File: src/rtl/chipdev_pkg.sv
// Shared constants and sizing helpers for the running-statistics front end.
package chipdev_pkg;

    localparam int unsigned DEFAULT_DATA_SIZE = 32'd32;

    function automatic int unsigned ptr_width(input int unsigned depth);
        return (depth > 32'd1) ? $clog2(depth) : 32'd1;
    endfunction

endpackage

File: src/rtl/serial_word_packer_fifo.sv
// Synchronous word FIFO with a registered head word, occupancy count and same-cycle push/pop.
module word_fifo
    import chipdev_pkg::*;
#(
    parameter int unsigned DW    = 32'd32,
    parameter int unsigned DEPTH = 32'd2
) (
    input  logic                         clk,
    input  logic                         resetn,
    input  logic                         push,
    input  logic [DW-1:0]                push_data,
    input  logic                         pop_ready,
    output logic [DW-1:0]                head,
    output logic                         head_valid,
    output logic [$clog2(DEPTH+1)-1:0]   count,
    output logic                         drop
);

    localparam int unsigned PW = ptr_width(DEPTH);
    localparam int unsigned CW = $clog2(DEPTH + 1);

    logic [DW-1:0] mem_q [DEPTH];
    logic [DW-1:0] mem_d [DEPTH];
    logic [PW-1:0] wr_ptr_q, wr_ptr_d;
    logic [PW-1:0] rd_ptr_q, rd_ptr_d;
    logic [CW-1:0] count_q, count_d;
    logic [DW-1:0] head_q, head_d;
    logic          valid_q, valid_d;
    logic          full_s, pop_s, push_ok_s;

    // Next-state FIFO control; a full FIFO still accepts a push when the head leaves on the same edge.
    always_comb begin
        full_s    = (count_q == CW'(DEPTH));
        pop_s     = valid_q && pop_ready;
        push_ok_s = push && (!full_s || pop_s);
        drop      = push && full_s && !pop_s;
        mem_d     = mem_q;
        if (push_ok_s) begin
            mem_d[wr_ptr_q] = push_data;
            wr_ptr_d        = wr_ptr_q + PW'(1);
        end else begin
            wr_ptr_d = wr_ptr_q;
        end
        if (pop_s) begin
            rd_ptr_d = rd_ptr_q + PW'(1);
        end else begin
            rd_ptr_d = rd_ptr_q;
        end
        case ({push_ok_s, pop_s})
            2'b10:   count_d = count_q + CW'(1);
            2'b01:   count_d = count_q - CW'(1);
            default: count_d = count_q;
        endcase
        valid_d = (count_d != '0);
        if (valid_d) begin
            head_d = mem_d[rd_ptr_d];
        end else begin
            head_d = '0;
        end
    end

    // FIFO state and registered head.
    always_ff @(posedge clk or negedge resetn) begin
        if (!resetn) begin
            for (int i = 0; i < int'(DEPTH); i++) begin
                mem_q[i] <= '0;
            end
            wr_ptr_q <= '0;
            rd_ptr_q <= '0;
            count_q  <= '0;
            head_q   <= '0;
            valid_q  <= 1'b0;
        end else begin
            mem_q    <= mem_d;
            wr_ptr_q <= wr_ptr_d;
            rd_ptr_q <= rd_ptr_d;
            count_q  <= count_d;
            head_q   <= head_d;
            valid_q  <= valid_d;
        end
    end

    assign head       = head_q;
    assign head_valid = valid_q;
    assign count      = count_q;

endmodule

File: src/rtl/serial_word_packer.sv
// Bit-serial to word-parallel packer: assembles qualified serial bits into words and buffers them.
module serial_word_packer
    import chipdev_pkg::*;
#(
    parameter int unsigned DATA_SIZE  = DEFAULT_DATA_SIZE,
    parameter bit          MSB_FIRST  = 1'b1,
    parameter int unsigned FIFO_DEPTH = 32'd2
) (
    input  logic                              clk,
    input  logic                              resetn,
    input  logic                              din,
    input  logic                              din_valid,
    input  logic                              sync,
    output logic [DATA_SIZE-1:0]              dout,
    output logic                              dout_valid,
    input  logic                              dout_ready,
    output logic [$clog2(FIFO_DEPTH+1)-1:0]   fill_level,
    output logic                              overflow,
    input  logic                              clr_overflow
);

    localparam int unsigned CNT_W = $clog2(DATA_SIZE);

    logic [DATA_SIZE-1:0] shift_q, shift_d, base_s, ins_s;
    logic [CNT_W-1:0]     bit_cnt_q, bit_cnt_d;
    logic                 overflow_q, overflow_d;
    logic                 push_s, drop_s;

    // Shift/count next state; sync restarts the word and suppresses a coincident completion.
    always_comb begin
        base_s = sync ? '0 : shift_q;
        if (MSB_FIRST) begin
            ins_s = {base_s[DATA_SIZE-2:0], din};
        end else begin
            ins_s = {din, base_s[DATA_SIZE-1:1]};
        end
        push_s = 1'b0;
        if (din_valid) begin
            if (!sync && (bit_cnt_q == CNT_W'(DATA_SIZE - 1))) begin
                push_s    = 1'b1;
                shift_d   = '0;
                bit_cnt_d = '0;
            end else begin
                shift_d   = ins_s;
                bit_cnt_d = (sync ? '0 : bit_cnt_q) + CNT_W'(1);
            end
        end else if (sync) begin
            shift_d   = '0;
            bit_cnt_d = '0;
        end else begin
            shift_d   = shift_q;
            bit_cnt_d = bit_cnt_q;
        end
    end

    // Sticky overflow; a drop on the same edge as a clear keeps the flag set.
    always_comb begin
        if (drop_s) begin
            overflow_d = 1'b1;
        end else if (clr_overflow) begin
            overflow_d = 1'b0;
        end else begin
            overflow_d = overflow_q;
        end
    end

    // Assembly state and overflow flag.
    always_ff @(posedge clk or negedge resetn) begin
        if (!resetn) begin
            shift_q    <= '0;
            bit_cnt_q  <= '0;
            overflow_q <= 1'b0;
        end else begin
            shift_q    <= shift_d;
            bit_cnt_q  <= bit_cnt_d;
            overflow_q <= overflow_d;
        end
    end

    word_fifo #(
        .DW    (DATA_SIZE),
        .DEPTH (FIFO_DEPTH)
    ) u_fifo (
        .clk        (clk),
        .resetn     (resetn),
        .push       (push_s),
        .push_data  (ins_s),
        .pop_ready  (dout_ready),
        .head       (dout),
        .head_valid (dout_valid),
        .count      (fill_level),
        .drop       (drop_s)
    );

    assign overflow = overflow_q;

endmodule
File: config.mk
export PLATFORM = ihp-sg13g2
export DESIGN_NAME = serial_word_packer
export DESIGN_NICKNAME = d
export VERILOG_FILES = /design/src/rtl/chipdev_pkg.sv /design/src/rtl/serial_word_packer_fifo.sv /design/src/rtl/serial_word_packer.sv
export SDC_FILE = /design/constraint.sdc
export NUM_CORES = 1
export LEC_CHECK = 0
export ABC_AREA = 1
export BUFFER_PORTS_ARGS = -buffer_cell sg13g2_buf_2
export CORE_MARGIN = 35
export CORE_UTILIZATION = 40
export CTS_BUF_LIST = sg13g2_buf_8
export DETAILED_ROUTE_END_ITERATION = 6
export MAX_ROUTING_LAYER = Metal4
export SLEW_MARGIN = 20
export SYNTH_ARGS = -nofsm -noshare
export SYNTH_HDL_FRONTEND = slang
export SYNTH_SLANG_ARGS = --single-unit
File: constraint.sdc
create_clock -name clk -period 1.2 [get_ports clk]
set_input_delay 0.12 -clock clk [delete_from_list [all_inputs] [get_ports clk]]
set_output_delay 0.12 -clock clk [all_outputs]
set_load 0.01 [all_outputs]
==> out/metrics.cfg, run 1 <==
[run_status]
status=finished, violations left
violations=max-fanout violations, negative setup slack

[cts]
clockRootBuffer=buf_8
cts_buffers=49
cts_tree=done
cts.path.max_buffers=3
clk_pin_slew_ns=0.02
clock-sinks=138
clkLatencyLatePin_ns=0.30
cts-htree-levels=5

[worst_setup_path]
critPathTopFamily=simple AND/OR/NAND/NOR gates
path_cells=nand2_2 > nor2_2 > nand3_1 > nor2b_2 > buf_2 > buf_8 > buf_16 > buf_8 > nand3_1 > nand2_2 > nor2b_2 > nor2_2 > nor2_2
cp.arrival_ns=1.53
crit_buf_inv=4
crit_path_max_fanout=6
start_kind=flop
end_kind=flop
required_ns=1.39
critical_path_class=flop to flop
cp_common_cell=nor2_2
cp_slowest_cell=dfrbpq_1
max_stage_delay_ns=0.19

[timing]
fin_crit_sh=1.12
slew_headroom=0.897
layout_setup_ws_ns=-0.138
fin_crit_ns=1.34
rsz0062_at_grt=yes
worst_clock_skew_ns=0.00440
drv_fanout=1
setup_violations=81
clock.fmax_mhz=747
drv_slew=0
fin_tns_setup_ns=-6.45
worst_pin_slew_ns=0.258
finalHoldViolations=0

[global_route]
antenna_found_initial=0
first_global_vias=5755
grt_use_total=0.0664
grt_max_degree=17
grt_pass1_wl_um=35100
grt.overflow.total=0

[routing]
vias=5421
drt_iter0_drc=149
drc_errors=0
viasPerCell=5.01
wl_per_cell_um=20.2
wirelength_um=21900
antenna_left=0
first_pass_iters=4

[job]
maxCapViolCount=0

[synth]
synth_flop_cell=dfrbpq_1
seq_area_frac_synth=0.539
synth.net_count=815
synthCells=808
avgSynthCellArea_um2=15.5
ys_types=22
syn_area_mm2=0.0125
synth-seq-cells=138
yosysWarnings=1

[floorplan]
dieHeight_um=247
core_mm2=0.0307
die_area_mm2=0.0610
io_pins=43
die_w_um=247
rows=46
initial_utilization=0.408
tap_cells=0

[finish]
seq_area_mm2=0.00676
antenna_cells=0
fillerInstances=1790
syn_to_final_growth_pct=29.0
final_nets=1082
multi_input_area_mm2=0.00463
drive_gt1_frac=0.334
final_area_mm2=0.0162
fin_util=0.527

[placed_design]
gp_congestion=0.586
dpl.hpwl_um=16100
portBuffers=42
pre_cts_slack_ns=-0.149
place_area_mm2=0.0143

[power_and_ir_drop]
p_per_area_mw_per_mm2=802
total_power_w=0.0130
leakage_nw=1020
vdd.ir_drop.worst_uv=15100

[worst_hold_path]
hold_class=primary input to flop

[path summary, 6_finish.rpt]
kind | startpoint | to | slack [ns] | depth (start not counted)
max | bit_cnt_q[4] | u_fifo.head[12] | -0.14 | 13
min | sync | bit_cnt_q[2] | 0.12 | 5
max reg2reg | bit_cnt_q[4] | u_fifo.head[12] | -0.14 | 13
min reg2reg | overflow | overflow | 0.29 | 2
max in group asynchronous | resetn | u_fifo.wr_ptr_q | 0.62 | 3
min in group asynchronous | resetn | u_fifo.head[26] | 0.24 | 2
[sequential cells by signal, indices dropped and copies added, names as in the netlist]
name               flops
u_fifo.mem_q          64
u_fifo.rd_ptr_q        1
overflow               1
u_fifo.head           32
shift_q               31
u_fifo.count           2
bit_cnt_q              5
u_fifo.wr_ptr_q        1
u_fifo.head_valid      1
[cell type report]
type | instances | share of cell area
Clock buffer | 49 | 0.0715
Timing Repair Buffer | 262 | 0.172
Inverter | 139 | 0.0482
Clock inverter | 10 | 0.00337
Sequential cell | 138 | 0.418
Multi-Input combinational cell | 485 | 0.286
[timing repair]
action / 4_1_cts / 5_1_grt
pin swaps: 29 / 23
endpoints found under the hold margin: 2 / 0
gates cloned: 0 / 0
resized for setup: 49 / 45
setup buffers: 14 / 6
endpoints found under the setup margin: 85 / 113
hold buffers: 2 / 0
[routing by layer]
metal | GRT usage | routed length, µm | up-vias
Metal5 | - | 0 | -
Metal3 | 0.0785 | 9240 | 49
Metal2 | 0.118 | 12400 | 2303
Metal1 | - | - | 3069
Metal4 | 0 | 197 | 0
[kinds of logic (layout without fill, tap and decap cells)]
kind of cell    Yosys count  count (layout)  synth area share
simple gates            446             446             0.323
buf+inv                 185             460             0.108
flops                   138             138             0.539
compound gates           35              35            0.0253
xor+xnor                  4               4           0.00463
[where the power goes]
group | total (W) | internal [W] | switching [W]
combinational | 0.00231 | 0.00115 | 0.00116
clock | 0.00449 | 0.00301 | 0.00149
sequential | 0.00618 | 0.00616 | 0.0000174
[tightest hold or removal path, cell delays in order]
cell and delay (ns):
buf_2 0.06, nor2_2 0.04, buf_1 0.07, inv_1 0.03, a21oi_1 0.06
[stage by stage]
| stage | hold slack [ns] | cells |
|---|---|---|
| after global routing | 0.105 | 1083 |
| after global placement | 0.280 | 1005 |
| final | 0.117 | 1083 |
| after floorplan | 0.217 | 808 |
| after detailed placement | 0.283 | 1005 |
| after CTS | 0.0936 | 1078 |
[Yosys cell counts, types with 4 or more instances]
master	n	area (µm²)
buf_2	7	63.5
nor2b_1	33	299
nand3_1	74	671
nand2_1	163	1180
inv_1	133	724
nor2_1	39	283
nor2_2	63	686
xnor2_1	4	58.1
nand2_2	36	392
buf_1	23	167
dfrbpq_1	138	6760
nand2b_2	31	450
buf_8	13	307
o21ai_1	5	45.4
a21oi_1	30	272
inv_2	4	29.0
[placed cells by master, fill, tap and decap left out, drive strengths merged]
cell         instances
xnor2                4
nand2              199
nor2b               34
dlygate4sd3          2
o21ai                5
nor3                 1
a21oi               30
nand4                2
buf                309
inv                149
nand3               74
nand2b              34
dfrbpq             138
nor2               102
Power figures use the tool's default switching activity.
==> run 2: changes to the inputs <==
==> constraint.sdc (replaced) <==
create_clock -name clk -period 1.2 [get_ports clk]
set_input_delay 0.24 -clock clk [delete_from_list [all_inputs] [get_ports clk]]
set_output_delay 0.24 -clock clk [all_outputs]
set_load 0.01 [all_outputs]
==> out/metrics.cfg, run 2 (same netlist as run 1, synthesis figures left out) <==
[power_and_ir_drop]
power.share.clock=0.345  ; was 0.346
leakage_nw=1020  ; about the same
swShare=0.203  ; was 0.205
pwr-share-comb=0.180  ; was 0.178
total_power_w=0.0130  ; about the same
vdd.ir_drop.worst_uv=16900  ; was 15100 µV
pwr-share-seq=0.475  ; was 0.476
p_per_area_mw_per_mm2=799  ; was 802 mW/mm²
switchingPower_w=0.00264  ; was 0.00266 W
p_int_w=0.0104  ; was 0.0103 W

[finish]
final_nets=1090  ; was 1082
syn_to_final_growth_pct=30.1  ; was 29.0%
largest_reg_flops=64  ; unchanged
stdcell_count=1091  ; was 1083
final_common_cell=buf_1  ; unchanged
fin_util=0.531  ; was 0.527
antenna_cells=0  ; unchanged
drive_gt1_frac=0.313  ; was 0.334
largest-register=u_fifo.mem_q  ; unchanged
final_cell_mix=154 x buf_1, 146 x nand2_1, 141 x inv_1, 136 x dfrbpq_1, 83 x buf_8  ; was 149 x buf_1, 140 x inv_1, 136 x dfrbpq_1, 128 x nand2_1, 85 x nor2_2

[timing]
holdWs_ns=0.138  ; was 0.117 ns
worst_pin_slew_ns=0.239  ; was 0.258 ns
clock.fmax_mhz=775  ; was 747 MHz
worst_clock_skew_ns=0.00813  ; was 0.00440 ns
setup_violations=58  ; was 81
drv_fanout=1  ; unchanged
fin_crit_sh=1.08  ; was 1.12
fin_tns_setup_ns=-2.64  ; was -6.45 ns
layout_setup_ws_ns=-0.0900  ; was -0.138 ns
fin_crit_ns=1.29  ; was 1.34 ns
drv_slew=0  ; unchanged
rsz0062_at_grt=yes  ; unchanged
finalHoldViolations=0  ; unchanged
slew_headroom=0.905  ; was 0.897

[worst_setup_path]
max_stage_delay_ns=0.19  ; about the same
rr_worst_depth=15  ; was 13
end_kind=flop  ; unchanged
crit_path_max_fanout=8  ; was 6
worstSetupEndpoint=u_fifo.head[17]  ; was u_fifo.head[12]
path_cells=nand2_2 > nor2_2 > nand3_1 > buf_4 > buf_1 > nand2_2 > nand2b_2 > inv_2 > nand2_2 > nand2_2 > inv_4 > nor2_2 > buf_8 > buf_2 > nor2_2  ; was nand2_2 > nor2_2 > nand3_1 > nor2b_2 > buf_2 > buf_8 > buf_16 > buf_8 > nand3_1 > nand2_2 > nor2b_2 > nor2_2 > nor2_2
r2r-start=bit_cnt_q[0]  ; was bit_cnt_q[4]
cp_slowest_cell=dfrbpq_2  ; was dfrbpq_1
start_kind=flop  ; unchanged
crit_start=bit_cnt_q[0]  ; was bit_cnt_q[4]
r2r_slack_ns=-0.09  ; was -0.14 ns
critical_path_class=flop to flop  ; unchanged
cp.arrival_ns=1.48  ; was 1.53 ns
cp_common_cell=nand2_2  ; was nor2_2
r2r_end=u_fifo.head[17]  ; was u_fifo.head[12]
required_ns=1.39  ; about the same

[floorplan]
io_pins=43  ; unchanged
die_area_mm2=0.0610  ; unchanged
dieHeight_um=247  ; unchanged
tap_cells=0  ; unchanged
rows=46  ; unchanged
initial_utilization=0.408  ; unchanged
die_w_um=247  ; unchanged
core_mm2=0.0307  ; unchanged

[run_status]
status=finished, violations left  ; unchanged
violations=max-fanout violations, negative setup slack  ; unchanged

[routing]
wl_metal4_um=284  ; was 197 µm
drt_iter0_drc=242  ; was 149
routed.top_layer=Metal4  ; unchanged
routed-wl-metal3_um=9650  ; was 9240 µm
drc_errors=0  ; unchanged
antenna_left=0  ; unchanged
drt-metal2-wl_um=12200  ; was 12400 µm
viasPerCell=4.98  ; was 5.01
wirelength_um=22100  ; was 21900 µm
wl_per_cell_um=20.3  ; was 20.2 µm
vias=5436  ; was 5421
first_pass_iters=4  ; unchanged

[cts]
cts.path.max_buffers=3  ; unchanged
ctsHoldBuffers=0  ; was 2
clock-sinks=138  ; unchanged
cts_buffers=49  ; unchanged
clkLatencyLatePin_ns=0.31  ; was 0.30 ns
clk_pin_slew_ns=0.03  ; was 0.02 ns
clockRootBuffer=buf_8  ; unchanged
cts-htree-levels=5  ; unchanged
cts_tree=done  ; unchanged

[placed_design]
gp_congestion=0.585  ; was 0.586
dpl.hpwl_um=16200  ; was 16100 µm
portBuffers=42  ; unchanged
placed_cells=1018  ; was 1005

[global_route]
grt_pass1_wl_um=35400  ; was 35100 µm
grt_use_total=0.0674  ; was 0.0664
first_global_vias=5764  ; was 5755
grt.overflow.total=0  ; unchanged
grt_max_degree=17  ; unchanged
antenna_found_initial=0  ; unchanged

[worst_hold_path]
holdPathStages=3  ; was 5
hold_class=primary input to flop  ; unchanged

[job]
maxCapViolCount=0  ; unchanged

run 2: area by class of cell:
cell class,instances,area (µm²)
fillers,1740,14400
flip-flops and latches,138,6760
multi-input cells,485,4550
repair buffers,270,3000
clock buffers,49,1160
inverters,139,778
clock inverters,10,54.4
run 2: through the flow:
step                area [µm²]  worst slack (ns)
floorplan                12500            0.0344
global placement         14600            -0.135
detailed placement       14600            -0.279
CTS                      16100           -0.0794
global route             16300            -0.184
finish                   16300           -0.0900
run 2: critical path, delay by kind of cell (launching register included):
| family | cells | cell delay (ns) |
|---|---|---|
| and+or+nand+nor | 9 | 0.54 |
| buffers and inverters | 6 | 0.45 |
| DFF | 1 | 0.19 |
run 2: power groups by stage:
stage	registers, W	logic, W	clock network (W)
finish	0.00618	0.00235	0.00449
global route	0.00618	0.00254	0.00480
CTS	0.00617	0.00218	0.00456
detailed placement	0.00622	0.00214	0
global placement	0.00622	0.00212	0
floorplan	0.00623	0.00117	0
run 2: worst min-delay path by stage:
stage / to / start
after CTS: overflow / clr_overflow
after global routing: overflow / clr_overflow
after global placement: shift_q[30] / shift_q[30]
final: shift_q[0] / din
after detailed placement: overflow / overflow
after floorplan: shift_q[30] / shift_q[30]
run 2: per-layer routing:
metal   GRT usage  vias to the layer above
Metal1          -                     3085
Metal2      0.116                     2282
Metal3     0.0822                       69
Metal4          0                        0
Metal5          -                        -
run 2: repair_timing:
action | in CTS | in global routing
setup buffers | 6 | 10
pin swaps | 16 | 26
resized for setup | 37 | 35
gates cloned | 0 | 0
setup endpoints to repair | 57 | 112
==> run 3: changes to the inputs <==
- SKIP_LAST_GASP: default -> 1
==> out/metrics.cfg, run 3 (same netlist as run 1, synthesis figures left out) <==
[finish]
fin_util=0.530  ; was 0.531
final_common_cell=buf_1  ; unchanged
fillerInstances=1743  ; was 1740
drive_gt1_frac=0.311  ; was 0.313
largest_reg_flops=64  ; unchanged
multi_input_area_mm2=0.00454  ; was 0.00455 mm²
final_nets=1089  ; was 1090
seq_area_mm2=0.00676  ; unchanged
final_area_mm2=0.0163  ; about the same
final_cell_mix=153 x buf_1, 147 x nand2_1, 142 x inv_1, 136 x dfrbpq_1, 83 x buf_8  ; was 154 x buf_1, 146 x nand2_1, 141 x inv_1, 136 x dfrbpq_1, 83 x buf_8
stdcell_count=1090  ; was 1091
largest-register=u_fifo.mem_q  ; unchanged
syn_to_final_growth_pct=29.9  ; was 30.1%
antenna_cells=0  ; unchanged

[global_route]
grt_use_total=0.0673  ; was 0.0674
grt_pass1_wl_um=35400  ; about the same
first_global_vias=5763  ; was 5764
grt_max_degree=17  ; unchanged
antenna_found_initial=0  ; unchanged
grt.overflow.total=0  ; unchanged

[floorplan]
io_pins=43  ; unchanged
core_mm2=0.0307  ; unchanged
initial_utilization=0.408  ; unchanged
tap_cells=0  ; unchanged
die_w_um=247  ; unchanged
rows=46  ; unchanged
dieHeight_um=247  ; unchanged
die_area_mm2=0.0610  ; unchanged

[routing]
viasPerCell=4.99  ; was 4.98
first_pass_iters=4  ; unchanged
vias=5443  ; was 5436
drc_errors=0  ; unchanged
wirelength_um=22100  ; about the same
drt_iter0_drc=223  ; was 242
antenna_left=0  ; unchanged
wl_per_cell_um=20.3  ; about the same

[timing]
rsz0062_at_grt=yes  ; unchanged
slew_headroom=0.905  ; about the same
setup_violations=58  ; unchanged
fin_crit_sh=1.07  ; was 1.08
drv_slew=0  ; unchanged
fin_crit_ns=1.28  ; was 1.29 ns
worst_pin_slew_ns=0.239  ; about the same
clock.fmax_mhz=780  ; was 775 MHz
holdWs_ns=0.142  ; was 0.138 ns
drv_fanout=1  ; unchanged
layout_setup_ws_ns=-0.0826  ; was -0.0900 ns
worst_clock_skew_ns=0.00752  ; was 0.00813 ns
finalHoldViolations=0  ; unchanged

[run_status]
status=finished, violations left  ; unchanged
violations=max-fanout violations, negative setup slack  ; unchanged

[worst_hold_path]
holdPathStages=3  ; unchanged
hold_class=primary input to flop  ; unchanged

[worst_setup_path]
rr_worst_depth=14  ; was 15
critical_path_class=flop to flop  ; unchanged
start_kind=flop  ; unchanged
cp.arrival_ns=1.47  ; was 1.48 ns
required_ns=1.39  ; about the same
end_kind=flop  ; unchanged
crit_path_max_fanout=8  ; unchanged

[cts]
clock-sinks=138  ; unchanged
cts-htree-levels=5  ; unchanged
cts_buffers=49  ; unchanged
clockRootBuffer=buf_8  ; unchanged
cts.path.max_buffers=3  ; unchanged
clkLatencyLatePin_ns=0.31  ; about the same
cts_tree=done  ; unchanged
clk_pin_slew_ns=0.02  ; was 0.03 ns

[power_and_ir_drop]
p_per_area_mw_per_mm2=799  ; about the same
total_power_w=0.0130  ; about the same
vdd.ir_drop.worst_uv=23400  ; was 16900 µV
leakage_nw=1020  ; about the same

[placed_design]
place_area_mm2=0.0146  ; unchanged
portBuffers=42  ; unchanged
placed_cells=1018  ; unchanged
dpl.hpwl_um=16200  ; unchanged
gp_congestion=0.585  ; unchanged

[job]
maxCapViolCount=0  ; unchanged

## run 3: cell count changes in the layout (fill, tap and decap cells not counted), sizes merged
cell  change
buf       -1
## run 3: final timing paths
kind | start | endpoint | slack [ns]
min in group asynchronous | resetn | shift_q[26] | 0.21
worst min register to register | overflow | overflow | 0.31
max in group asynchronous | resetn | u_fifo.head[19] | 0.59
worst max register to register | bit_cnt_q[0] | u_fifo.head[16] | -0.08
worst min-delay path | clr_overflow | overflow | 0.14
worst max-delay path | bit_cnt_q[0] | u_fifo.head[16] | -0.08
## run 3: per-stage QoR
step | setup WS, ns | TNS [ns]
floorplan | 0.0344 | 0
global placement | -0.135 | -6.11
detailed placement | -0.279 | -9.82
CTS | -0.0794 | -2.19
global route | -0.190 | -9.62
finish | -0.0826 | -2.61
## run 3: metal layers
metal / vias up / wire length (µm) / global-route usage
Metal1: 3082 / - / -
Metal2: 2296 / 12200 / 0.116
Metal3: 65 / 9640 / 0.0822
Metal4: 0 / 289 / 0
Metal5: - / 0 / -
## run 3: cell type report
| class | instances | area share |
|---|---|---|
| multi-input cells | 485 | 0.279 |
| clock buffers | 49 | 0.0710 |
| clock inverters | 10 | 0.00334 |
| inverters | 139 | 0.0477 |
| repair buffers | 269 | 0.184 |
| flip-flops and latches | 138 | 0.415 |
## run 3: timing repair
item / 4_1_cts / 5_1_grt
pin swaps: 15 / 28
hold buffers: 0 / 0
gates resized for setup: 35 / 34
hold endpoints to repair: 0 / 0
endpoints found under the setup margin: 57 / 112
setup buffers: 6 / 8
## run 3: worst max-delay path, cell delays in order, from the launching register on
cell      delay (ns)
dfrbpq_2        0.19
nand2_2         0.06
nor2_2          0.07
nand3_1         0.08
buf_4           0.10
nor2b_2         0.06
buf_8           0.10
buf_16          0.08
buf_16          0.07
buf_16          0.06
nand3_1         0.09
nand2_2         0.06
nor2b_1         0.04
nor2_1          0.07
nor2_2          0.03
## run 3: report_power, final
group,switching (W),internal (W)
sequential,0.0000183,0.00616
combinational,0.00113,0.00122
clock,0.00149,0.00301
